**src/rtl/muldiv_unit.sv**
```systemverilog
`default_nettype none
// ============================================================================
// Module  : muldiv_unit
// Brief   : Iterative RV32M multiply/divide unit, one bit per cycle, fixed
//           33-cycle start->done latency on a shared 65-bit datapath.
// Revision: 1.0  initial release
// ============================================================================
module muldiv_unit #(
    parameter int XLEN  = 32,
    parameter int CNT_W = 6
) (
    input  logic            clk,
    input  logic            rst,
    input  logic            start,
    input  logic [2:0]      funct3,
    input  logic [XLEN-1:0] op_a,
    input  logic [XLEN-1:0] op_b,
    output logic            busy,
    output logic            done,
    output logic [XLEN-1:0] result
);

    typedef enum logic [1:0] {
        S_IDLE = 2'd0,
        S_CALC = 2'd1,
        S_DONE = 2'd2
    } state_t;

    state_t            state_q, state_d;
    logic [CNT_W-1:0]  cnt_q, cnt_d;
    logic [2:0]        f3_q, f3_d;
    logic              sa_q, sa_d;
    logic              sb_q, sb_d;
    logic              spec_q, spec_d;
    logic [XLEN-1:0]   spec_val_q, spec_val_d;
    logic [2*XLEN:0]   acc_q, acc_d;
    logic [XLEN-1:0]   opb_q, opb_d;
    logic [XLEN-1:0]   result_q, result_d;

    // Operand classification at accept
    logic              w_signed_a, w_signed_b, w_sa, w_sb;
    logic [XLEN-1:0]   w_mag_a, w_mag_b;
    logic              w_div_zero, w_ovf;
    logic [XLEN-1:0]   w_spec_val;

    always_comb begin
        w_signed_a = funct3[2] ? !funct3[0] : (funct3[1:0] != 2'b11);
        w_signed_b = funct3[2] ? !funct3[0] : !funct3[1];
        w_sa       = w_signed_a & op_a[XLEN-1];
        w_sb       = w_signed_b & op_b[XLEN-1];
        w_mag_a    = w_sa ? (~op_a + 1'b1) : op_a;
        w_mag_b    = w_sb ? (~op_b + 1'b1) : op_b;
        w_div_zero = (op_b == '0);
        w_ovf      = (funct3 == 3'b100 || funct3 == 3'b110)
                     && (op_a == {1'b1, {(XLEN-1){1'b0}}})
                     && (op_b == {XLEN{1'b1}});
        if (w_div_zero)
            w_spec_val = funct3[1] ? op_a : {XLEN{1'b1}};
        else
            w_spec_val = funct3[1] ? {XLEN{1'b0}} : {1'b1, {(XLEN-1){1'b0}}};
    end

    // One datapath iteration: shift-add multiply or restoring divide step.
    // Multiply keeps {carry, hi, multiplier} and shifts right; divide keeps
    // {remainder, dividend/quotient} and shifts left.
    logic [XLEN:0]     w_mul_sum;
    logic [2*XLEN:0]   w_mul_next;
    logic [2*XLEN:0]   w_div_sh;
    logic [XLEN+1:0]   w_div_diff;
    logic              w_div_ok;
    logic [2*XLEN:0]   w_div_next;
    logic [2*XLEN:0]   w_step;
    logic [2*XLEN-1:0] w_prod, w_prod_s;
    logic [XLEN-1:0]   w_quo, w_rem, w_fin;

    always_comb begin
        w_mul_sum  = {1'b0, acc_q[2*XLEN-1:XLEN]}
                     + (acc_q[0] ? {1'b0, opb_q} : {(XLEN+1){1'b0}});
        w_mul_next = {1'b0, w_mul_sum, acc_q[XLEN-1:1]};
        w_div_sh   = {acc_q[2*XLEN-1:0], 1'b0};
        w_div_diff = {1'b0, w_div_sh[2*XLEN:XLEN]} - {2'b00, opb_q};
        w_div_ok   = !w_div_diff[XLEN+1];
        w_div_next = {(w_div_ok ? w_div_diff[XLEN:0] : w_div_sh[2*XLEN:XLEN]),
                      w_div_sh[XLEN-1:1], w_div_ok};
        w_step     = f3_q[2] ? w_div_next : w_mul_next;

        w_prod     = w_step[2*XLEN-1:0];
        w_prod_s   = (sa_q ^ sb_q) ? (~w_prod + 1'b1) : w_prod;
        w_quo      = w_step[XLEN-1:0];
        w_rem      = w_step[2*XLEN-1:XLEN];
        case (f3_q)
            3'b000:                 w_fin = w_prod_s[XLEN-1:0];
            3'b001, 3'b010, 3'b011: w_fin = w_prod_s[2*XLEN-1:XLEN];
            3'b100, 3'b101:         w_fin = (sa_q ^ sb_q) ? (~w_quo + 1'b1) : w_quo;
            default:                w_fin = sa_q ? (~w_rem + 1'b1) : w_rem;
        endcase
    end

    always_comb begin
        state_d    = state_q;
        cnt_d      = cnt_q;
        f3_d       = f3_q;
        sa_d       = sa_q;
        sb_d       = sb_q;
        spec_d     = spec_q;
        spec_val_d = spec_val_q;
        acc_d      = acc_q;
        opb_d      = opb_q;
        result_d   = result_q;
        case (state_q)
            S_IDLE: begin
                if (start) begin
                    state_d    = S_CALC;
                    cnt_d      = '0;
                    f3_d       = funct3;
                    sa_d       = w_sa;
                    sb_d       = w_sb;
                    spec_d     = funct3[2] & (w_div_zero | w_ovf);
                    spec_val_d = w_spec_val;
                    acc_d      = {{(XLEN+1){1'b0}}, (funct3[2] ? w_mag_a : w_mag_b)};
                    opb_d      = funct3[2] ? w_mag_b : w_mag_a;
                end
            end
            S_CALC: begin
                acc_d = w_step;
                cnt_d = cnt_q + 1'b1;
                if (cnt_q == CNT_W'(XLEN-1)) begin
                    state_d  = S_DONE;
                    result_d = spec_q ? spec_val_q : w_fin;
                end
            end
            S_DONE:  state_d = S_IDLE;
            default: state_d = S_IDLE;
        endcase
    end

    always_ff @(posedge clk) begin
        if (rst) begin
            state_q    <= S_IDLE;
            cnt_q      <= '0;
            f3_q       <= '0;
            sa_q       <= 1'b0;
            sb_q       <= 1'b0;
            spec_q     <= 1'b0;
            spec_val_q <= '0;
            acc_q      <= '0;
            opb_q      <= '0;
            result_q   <= '0;
        end else begin
            state_q    <= state_d;
            cnt_q      <= cnt_d;
            f3_q       <= f3_d;
            sa_q       <= sa_d;
            sb_q       <= sb_d;
            spec_q     <= spec_d;
            spec_val_q <= spec_val_d;
            acc_q      <= acc_d;
            opb_q      <= opb_d;
            result_q   <= result_d;
        end
    end

    assign busy   = (state_q != S_IDLE);
    assign done   = (state_q == S_DONE);
    assign result = result_q;

endmodule
`default_nettype wire
```
**config.mk**
```make
export PLATFORM = ihp-sg13g2
export DESIGN_NAME = muldiv_unit
export DESIGN_NICKNAME = d
export VERILOG_FILES = /design/src/rtl/muldiv_unit.sv
export SDC_FILE = /design/constraint.sdc
export NUM_CORES = 1
export LEC_CHECK = 0
export BUFFER_PORTS_ARGS = -buffer_cell sg13g2_buf_2
export CORE_MARGIN = 30
export CORE_UTILIZATION = 60
export CTS_CLUSTER_DIAMETER = 100
export DETAILED_ROUTE_END_ITERATION = 6
export GPL_ROUTABILITY_DRIVEN = 0
export GPL_TIMING_DRIVEN = 0
export MAX_ROUTING_LAYER = Metal4
export PLACE_DENSITY = 0.79
export SETUP_SLACK_MARGIN = 0.3
export SLEW_MARGIN = 0
export SYNTH_ARGS = -nofsm -noshare
export SYNTH_HDL_FRONTEND = slang
export SYNTH_SLANG_ARGS = --single-unit
```
**constraint.sdc**
```tcl
create_clock -name clk -period 9.09 [get_ports clk]
set_input_delay 1.818 -clock clk [delete_from_list [all_inputs] [get_ports clk]]
set_output_delay 1.818 -clock clk [all_outputs]
set_load 0.02 [all_outputs]
```
==> results of run 1 <==
## cell families after synthesis
kind of cell    count (synthesis)  synth area share
simple gates                 1246            0.3051
compound gates                776            0.2207
buf+inv                       481            0.1091
xor+xnor                      199           0.08169
flops                         174            0.2411
mux                            82           0.04208
other cells                     1         0.0002053
## metal layers
| layer | GRT usage | up-vias | wire, um |
|---|---|---|---|
| Metal1 | - | 11080 | - |
| Metal2 | 0.3940 | 11680 | 48650 |
| Metal5 | - | - | 0 |
| Metal3 | 0.2524 | 2490 | 52110 |
| Metal4 | 0.03300 | 0 | 19710 |
## worst max-delay path by stage
stage          startpoint    endpoint  slack [ns]
6_report         acc_q[0]  result[21]        3.64
5_1_grt          acc_q[0]  result[22]        3.53
4_1_cts          acc_q[0]  result[22]        3.90
3_5_place_dp     acc_q[0]  result[22]        3.92
3_3_place_gp      op_a[2]      spec_q        4.43
2_1_floorplan     op_a[1]   acc_q[29]        4.88
## placed cells by master (no fill, tap or decap)
cell type	netlist	routed
or2_1	34	34
nand2b_1	78	78
and4_1	14	14
or3_1	17	17
buf_2	82	160
nor4_2	5	5
a21oi_1	246	246
tiehi	1	174
inv_1	86	100
o21ai_1	326	326
nand4_1	50	50
a221oi_1	84	84
nor3_1	110	110
mux2_1	82	82
nor2b_1	62	62
buf_8	10	43
nand2_1	311	311
nand2_2	1	1
nand3b_1	18	18
buf_4	24	24
and3_1	23	23
buf_1	278	470
nor2_2	3	3
xnor2_1	136	136
nand3_1	80	80
nor4_1	37	37
and2_1	58	58
or4_1	17	17
nor3_2	2	2
xor2_1	63	63
a21o_1	51	51
dfrbpq_1	174	174
and3_2	3	3
nor2_1	323	323
buf_16	1	17
a22oi_1	69	69
## per-stage QoR
step / setup WS (ns) / area, um^2 / cells
2_1_floorplan: 4.881 / 36620 / 3132
3_3_place_gp: 4.433 / 37320 / 3210
3_5_place_dp: 3.916 / 38720 / 3402
4_1_cts: 3.901 / 40300 / 3465
5_1_grt: 3.532 / 40300 / 3465
6_report: 3.644 / 40300 / 3465
## final cells by class
| class | count | area, um^2 | area share |
|---|---|---|---|
| plain buffers | 395 | 3391 | 0.08415 |
| clock buffers | 49 | 1504 | 0.03733 |
| clock inverters | 14 | 76.20 | 0.001891 |
| inverters | 86 | 468.1 | 0.01162 |
| multi-input cells | 2303 | 22970 | 0.5700 |
| flip-flops and latches | 174 | 8524 | 0.2115 |
| tie cells | 174 | 1263 | 0.03134 |
| repair buffers | 270 | 2101 | 0.05214 |
## critical path, delay by kind of cell, from the launching register on
| kind | cells | cell delay, ns |
|---|---|---|
| compound gates | 4 | 0.71 |
| buf+inv | 17 | 3.38 |
| flops | 1 | 0.17 |
| mux | 1 | 0.19 |
| simple gates | 6 | 0.86 |
## state kept, by name (all words and copies together) (netlist names), 2 cells and up
register	count
opb_q	32
cnt_q	6
state_q	2
f3_q	3
acc_q	64
spec_val_q	32
result	32
## where the power goes
group	switching, mW	internal [mW]	total, mW
logic	0.480	0.257	0.737
registers	0.0108	1.07	1.08
clock network	0.285	0.528	0.814
==> results.yml, run 1 <==
synthesis:
  synthFlopType: "dfrbpq_1"
  ys_warn_count: 1
  yosysMostFrequentCell: "o21ai_1"
  syn_avg_cell_area_um2: 11.95
  synth_cell_type_count: 36
  yosysSeqAreaShare: 0.2411
  synth_top_area_frac: 0.2411
  ys_seq_elements: 174
  syn_inst: 2959
  netlist_area_um2: 35360
  synthTopCellsByArea: "dfrbpq_1, o21ai_1, nor2_1, nand2_1, a21oi_1"
  synth_top_area_cell: "dfrbpq_1"
  synth_commonest_cells: "o21ai_1, nor2_1, nand2_1, buf_1, a21oi_1"
global_route:
  antenna_found_initial: 0
  grt_start_max_net_pins: 17
  grt_overflow: 0
  grt_pass1_vias: 22800
  grt_use_total: 0.2286
  grt_pass1_wl_um: 174000
route:
  routed_wl_um: 120500
  firstDrtPassIters: 6
  post_drt_wl_per_cell_um: 34.76
  vias: 25250
  ant_nets: 0
  drt-vias-per-instance: 7.286
  drt-initial-drc-count: 3146
  remaining_drc_errors: 0
sta:
  max_freq_mhz: 183.6
  finalMaxSlewViolations: 0
  slew_headroom: 0.8003
  hold_violations: 0
  fin_crit_sh: 0.5991
  tns_ns: 0
  rsz0062_at_grt: "no"
  fin_worst_skew_ns: 0.01306
  drv_fanout: 1
  holdWs_ns: 0.2875
  max_slew.worst_pin.slew_ns: 0.5007
  min_period_ns: 5.446
  setup_viol: 0
place:
  port_buffers: 78
  place_hpwl_um: 100800
hold_path:
  holdPathStages: 2
  hold_class: "reg2reg"
  min_to: "result[14]"
  min_from: "result[14]"
critical_path:
  cp_max_fo: 8
  cp.required_ns: 9.36
  cp_common_cell: "buf_1"
  reg2reg_depth: 28
  critPathLaunchType: "register"
  max_stage_delay_ns: 0.35
  crit_type: "reg2reg"
  rrSetupSlack_ns: 3.64
  crit_arrival_ns: 5.71
  end_kind: "register"
  cpMaxStageDelayCell: "a221oi_1"
  reg2reg_from: "acc_q[0]"
  worstReg2RegEnd: "result[21]"
clocking:
  cts_tree: "built"
  clkSinkCount: 174
  cts_root_buffer: "buf_8"
  htree_levels: 5
  cts_buffers: 49
  cts_resized: 0
  post-cts-setup-buffers: 0
  cts.path.max_buffers: 3
  path_clk_slew_ns: 0.03
  holdBufCountCts: 0
  clk_latency_ns: 0.39
floorplanning:
  nWellTaps: 0
  die_h_um: 302.8
  floorplan.initialDensity: 0.6030
  io_pins: 104
  core_area_um2: 58640
  die_w_um: 302.8
  row_count: 64
  dieArea_um2: 91670
status:
  violations: "fanout limit"
  status: "complete, but fails checks"
finish:
  syn2layout_area_growth_pct: 13.96
  fin_nets: 3523
  num_antenna_cells: 0
  drive_above_1_share: 0.07446
  fillers: 3093
  fin_util: 0.6872
pwr:
  vdd_drop_max_mv: 1.811
  power.total_mw: 2.634
  p_leak_nw: 1342
  power_density_nw_per_um2: 65.38
flow_run:
  max_cap_viol_count: 0
Note: power is estimated with default switching activity, not from simulation.
==> run 2, diff against run 1 <==
clock period = 5.22 ns   (was 9.09 ns; I/O delays follow)
==> run 2 against run 1 <==
The run still ends with fanout limit unresolved. Utilization is essentially flat. Wire length is essentially flat. Register-to-register slack lost 3.2 ns. Global-route usage is essentially flat. Clock skew grew 0.0028 ns. Hold slack is essentially flat. Sequential cell count is the same. Non-clock buffer count grew 2. First-iteration DRC count is essentially flat. Critical path depth is the same.
==> results.yml, run 2 (synthesis results as in run 1) <==
sta:
  fin_crit_sh: 0.9157
  slew_headroom: 0.8114
  min_period_ns: 4.780
  max_slew.worst_pin.slew_ns: 0.4728
  drv_fanout: 1
  setup_viol: 0
  fin_worst_skew_ns: 0.01584
  holdWs_ns: 0.2874
  hold_violations: 0
  rsz0062_at_grt: "no"
  tns_ns: 0
  max_freq_mhz: 209.2
  finalMaxSlewViolations: 0
finish:
  final_common_cell: "buf_1"
  fin_nets: 3525
  drive_above_1_share: 0.07615
  most-common-layout-cells: "buf_1, o21ai_1, nor2_1, nand2_1, a21oi_1"
  num_antenna_cells: 0
  largest_reg_flops: 64
  syn2layout_area_growth_pct: 14.04
  fin_area_um2: 40330
  largest-register: "acc_q"
global_route:
  grt_use_total: 0.2286
  grt_start_max_net_pins: 17
  grt_pass1_vias: 22810
  grt_overflow: 0
  grt_pass1_wl_um: 174100
  antenna_found_initial: 0
clocking:
  clkSinkCount: 174
  clk_latency_ns: 0.39
  holdBufCountCts: 0
  htree_levels: 5
  cts_buffers: 49
  cts_tree: "built"
  path_clk_slew_ns: 0.03
  cts_root_buffer: "buf_8"
  cts.path.max_buffers: 3
floorplanning:
  dieArea_um2: 91670
  die_h_um: 302.8
  row_count: 64
  floorplan.initialDensity: 0.6030
  io_pins: 104
  die_w_um: 302.8
  core_area_um2: 58640
  nWellTaps: 0
critical_path:
  max_stage_delay_ns: 0.31
  cp_max_fo: 8
  crit_arrival_ns: 5.03
  cpMaxStageDelayCell: "nor4_1"
  cp.required_ns: 5.47
  crit_type: "reg2reg"
  end_kind: "register"
  cp_common_cell: "buf_2"
  critPathLaunchType: "register"
  rrSetupSlack_ns: 0.44
place:
  port_buffers: 78
  dpl_cell_area_um2: 38720
  place_hpwl_um: 100800
route:
  post_drt_wl_per_cell_um: 34.75
  drt-initial-drc-count: 3143
  vias: 25320
  drt-metal2-wl_um: 47980
  wl_metal4_um: 20470
  ant_nets: 0
  firstDrtPassIters: 5
  remaining_drc_errors: 0
  routed_wl_um: 120500
  wl_metal3_um: 52020
  drt-vias-per-instance: 7.303
hold_path:
  hold_class: "reg2reg"
pwr:
  vdd_drop_max_mv: 3.589
  power_density_nw_per_um2: 113.6
  p_leak_nw: 1341
flow_run:
  max_cap_viol_count: 0
status:
  status: "complete, but fails checks"
  violations: "fanout limit"
==> run 2: changes by cell type in the layout (fill, tap and decap cells not counted) <==
| cell | previous run | this run |
|---|---|---|
| a21oi_1 | 246 | 245 |
| a21oi_2 | 0 | 1 |
| buf_1 | 470 | 467 |
| buf_2 | 160 | 165 |
==> run 2: routing by layer <==
metal / track usage / vias to the layer above / share of wire
Metal1: - / 11090 / -
Metal2: 0.3965 / 11620 / 0.40
Metal3: 0.2525 / 2613 / 0.43
Metal4: 0.03065 / 0 / 0.17
Metal5: - / - / 0
==> run 2: what timing repair did <==
item / in CTS / in global routing
setup endpoints to repair: 14 / 18
setup buffers: 2 / 0
gates resized for setup: 1 / 4
==> run 2: final timing paths <==
path              startpoint         end  depth (start not counted)
hold reg to reg   result[17]  result[17]                          2
setup / recovery    acc_q[0]  result[16]                         28
setup reg to reg    acc_q[0]  result[16]                         28
hold / removal    result[17]  result[17]                          2
==> run 2: final cells by class <==
class	instances	area (um^2)
timing repair buffer	272	2125
inverter	86	468.1
tie	174	1263
clock buffer	49	1504
multi-input combinational	2303	22980
sequential	174	8524
clock inverter	14	76.20
fill	3091	18310
buffer	395	3391
==> run 2: per-stage QoR <==
stage / total power [mW] / std cells / setup slack, ns / utilization
CTS: 4.511 / 3467 / 0.3350 / 0.6875
global placement: 3.035 / 3210 / 1.337 / 0.6365
detailed placement: 3.116 / 3402 / 0.04572 / 0.6602
global route: 4.703 / 3467 / 0.3207 / 0.6877
finish: 4.581 / 3467 / 0.4399 / 0.6877
floorplan: 2.705 / 3132 / 1.785 / -
==> run 2: power by group <==
group	internal (mW)	switching, mW
logic	0.448	0.832
clock network	0.919	0.494
registers	1.87	0.0188
total	3.23	1.35
==> run 2: worst max-delay path, delay by kind of cell, from the launching register on <==
| family | cells | cell delay, ns |
|---|---|---|
| multiplexers | 2 | 0.28 |
| buffers and inverters | 17 | 2.69 |
| AO/OA/AOI/OAI | 2 | 0.26 |
| AND/OR/NAND/NOR | 7 | 1.24 |
| flip-flops | 1 | 0.17 |
==> run 3, diff against run 2 <==
CTS_BUF_LIST = sg13g2_buf_16   (was not set)
==> run 3 against run 2 <==
The flow still finishes with violations (fanout limit). Setup slack better by 0.0092 ns. Total power increased by 12%. Utilization rose by 1.2 points. Cell area up 1.8%. Highest routed layer unchanged. Cell count is the same.
==> results.yml, run 3 (synthesis results as in run 1) <==
sta:
  drv_fanout: 1
  max_freq_mhz: 209.6
  setup_viol: 0
  hold_violations: 0
  max_slew.worst_pin.slew_ns: 0.4741
  tns_ns: 0
  fin_worst_skew_ns: 0.008227
  min_period_ns: 4.771
  finalMaxSlewViolations: 0
  slew_headroom: 0.8109
  fin_crit_sh: 0.9140
  rsz0062_at_grt: "no"
finish:
  largest_reg_flops: 64
  syn2layout_area_growth_pct: 16.08
  drive_above_1_share: 0.07615
  most-common-layout-cells: "buf_1, o21ai_1, nor2_1, nand2_1, a21oi_1"
  fillers: 2999
  num_antenna_cells: 0
  final_common_cell: "buf_1"
  largest-register: "acc_q"
  fin_nets: 3525
critical_path:
  crit_type: "reg2reg"
  reg2reg_depth: 23
  cp_max_fo: 8
  cp.required_ns: 5.39
  reg2reg_from: "f3_q[2]"
  worstReg2RegEnd: "result[7]"
  critPathLaunchType: "register"
  end_kind: "register"
  crit_start: "f3_q[2]"
  crit_arrival_ns: 4.94
  rrSetupSlack_ns: 0.45
clocking:
  holdBufCountCts: 0
  cts_tree: "built"
  htree_levels: 5
  cts_root_buffer: "buf_16"
  clkSinkCount: 174
  clk_latency_ns: 0.30
  cts.path.max_buffers: 3
  path_clk_slew_ns: 0.02
  cts_buffers: 49
global_route:
  grt_use_total: 0.2302
  antenna_found_initial: 0
  grt_start_max_net_pins: 17
  grt_overflow: 0
  grt_pass1_wl_um: 175100
  grt_pass1_vias: 22930
status:
  violations: "fanout limit"
  status: "complete, but fails checks"
floorplanning:
  core_area_um2: 58640
  floorplan.initialDensity: 0.6030
  die_h_um: 302.8
  row_count: 64
  dieArea_um2: 91670
  nWellTaps: 0
  io_pins: 104
  die_w_um: 302.8
pwr:
  p_leak_nw: 1326
  p_seq_frac: 0.369
  vdd_drop_max_mv: 4.365
  combPwrFrac: 0.251
  power.total_mw: 5.122
  p_sw_mw: 1.433
  switching_share: 0.2799
  p_clk_frac: 0.380
  power_density_nw_per_um2: 124.8
  internal_power_mw: 3.688
route:
  drt-initial-drc-count: 3441
  remaining_drc_errors: 0
  drt-vias-per-instance: 7.365
  vias: 25530
  ant_nets: 0
  firstDrtPassIters: 6
  wl_metal4_um: 20470
  drt-metal2-wl_um: 48430
  wl_metal3_um: 52320
  post_drt_wl_per_cell_um: 34.97
  routed_wl_um: 121200
hold_path:
  min_to: "result[17]"
  min_from: "result[17]"
  holdPathStages: 2
  hold_class: "reg2reg"
flow_run:
  max_cap_viol_count: 0
place:
  port_buffers: 78
  place_hpwl_um: 100800
-- run 3: cell types whose count changed in the layout (fill, tap and decap cells not counted) --
cell,delta
buf_8,-33
buf_16,+33
-- run 3: per-layer routing --
metal	global-route usage	vias up	part of all wire
Metal5	-	-	0
Metal4	0.03332	0	0.17
Metal3	0.2536	2676	0.43
Metal2	0.3975	11760	0.40
Metal1	-	11100	-
-- run 3: cell type report --
type	count	area, um^2	share of cell area
repair buffers	272	2125	0.05176
flip-flops and latches	174	8524	0.2077
plain buffers	395	3391	0.08262
tie cells	174	1263	0.03077
clock inverters	14	76.20	0.001857
multi-input cells	2303	22980	0.5598
clock buffers	49	2223	0.05415
inverters	86	468.1	0.01140
-- run 3: worst max path at each step --
stage / endpoint / slack (ns) / cells after the start
finish: result[7] / 0.45 / 23
global route: result[22] / 0.32 / 29
CTS: result[22] / 0.35 / 29
detailed placement: result[22] / 0.05 / 28
global placement: spec_q / 1.34 / 20
floorplan: acc_q[29] / 1.78 / 19
-- run 3: metrics by stage --
| stage | util | hold slack, ns | cell area [um^2] | instances | worst slack (ns) |
|---|---|---|---|---|---|
| 5_1_grt | 0.6999 | 0.2969 | 41050 | 3467 | 0.3232 |
| 4_1_cts | 0.6998 | 0.2858 | 41030 | 3467 | 0.3516 |
| 3_5_place_dp | 0.6602 | 0.2777 | 38720 | 3402 | 0.04572 |
| 2_1_floorplan | - | 0.2604 | 36620 | 3132 | 1.785 |
| 3_3_place_gp | 0.6365 | 0.2724 | 37320 | 3210 | 1.337 |
| 6_report | 0.6999 | 0.2844 | 41050 | 3467 | 0.4491 |
-- run 3: power by group through the flow --
stage / Clock [mW] / Sequential, mW / Combinational (mW)
2_1_floorplan: 0 / 1.89 / 0.810
3_3_place_gp: 0 / 1.90 / 1.14
3_5_place_dp: 0 / 1.90 / 1.21
4_1_cts: 1.93 / 1.89 / 1.22
5_1_grt: 1.99 / 1.89 / 1.36
6_report: 1.94 / 1.89 / 1.29
-- run 3: worst max-delay path, cell delays in order, from the launching register on --
cell	delay, ns
dfrbpq_1	0.18
buf_1	0.11
buf_2	0.15
buf_2	0.12
buf_1	0.19
buf_2	0.17
buf_1	0.23
buf_2	0.19
buf_1	0.26
buf_2	0.17
buf_1	0.27
buf_1	0.23
buf_1	0.32
buf_1	0.23
buf_1	0.31
buf_1	0.22
buf_1	0.26
a21oi_2	0.21
nor3_1	0.15
o21ai_1	0.08
o21ai_1	0.19
o21ai_1	0.20
a21oi_1	0.12
o21ai_1	0.06
-- run 3: what timing repair did --
item | CTS | global route
resized for setup | 1 | 4
gates cloned | 0 | 0
setup buffers | 2 | 0
endpoints found under the setup margin | 12 | 18
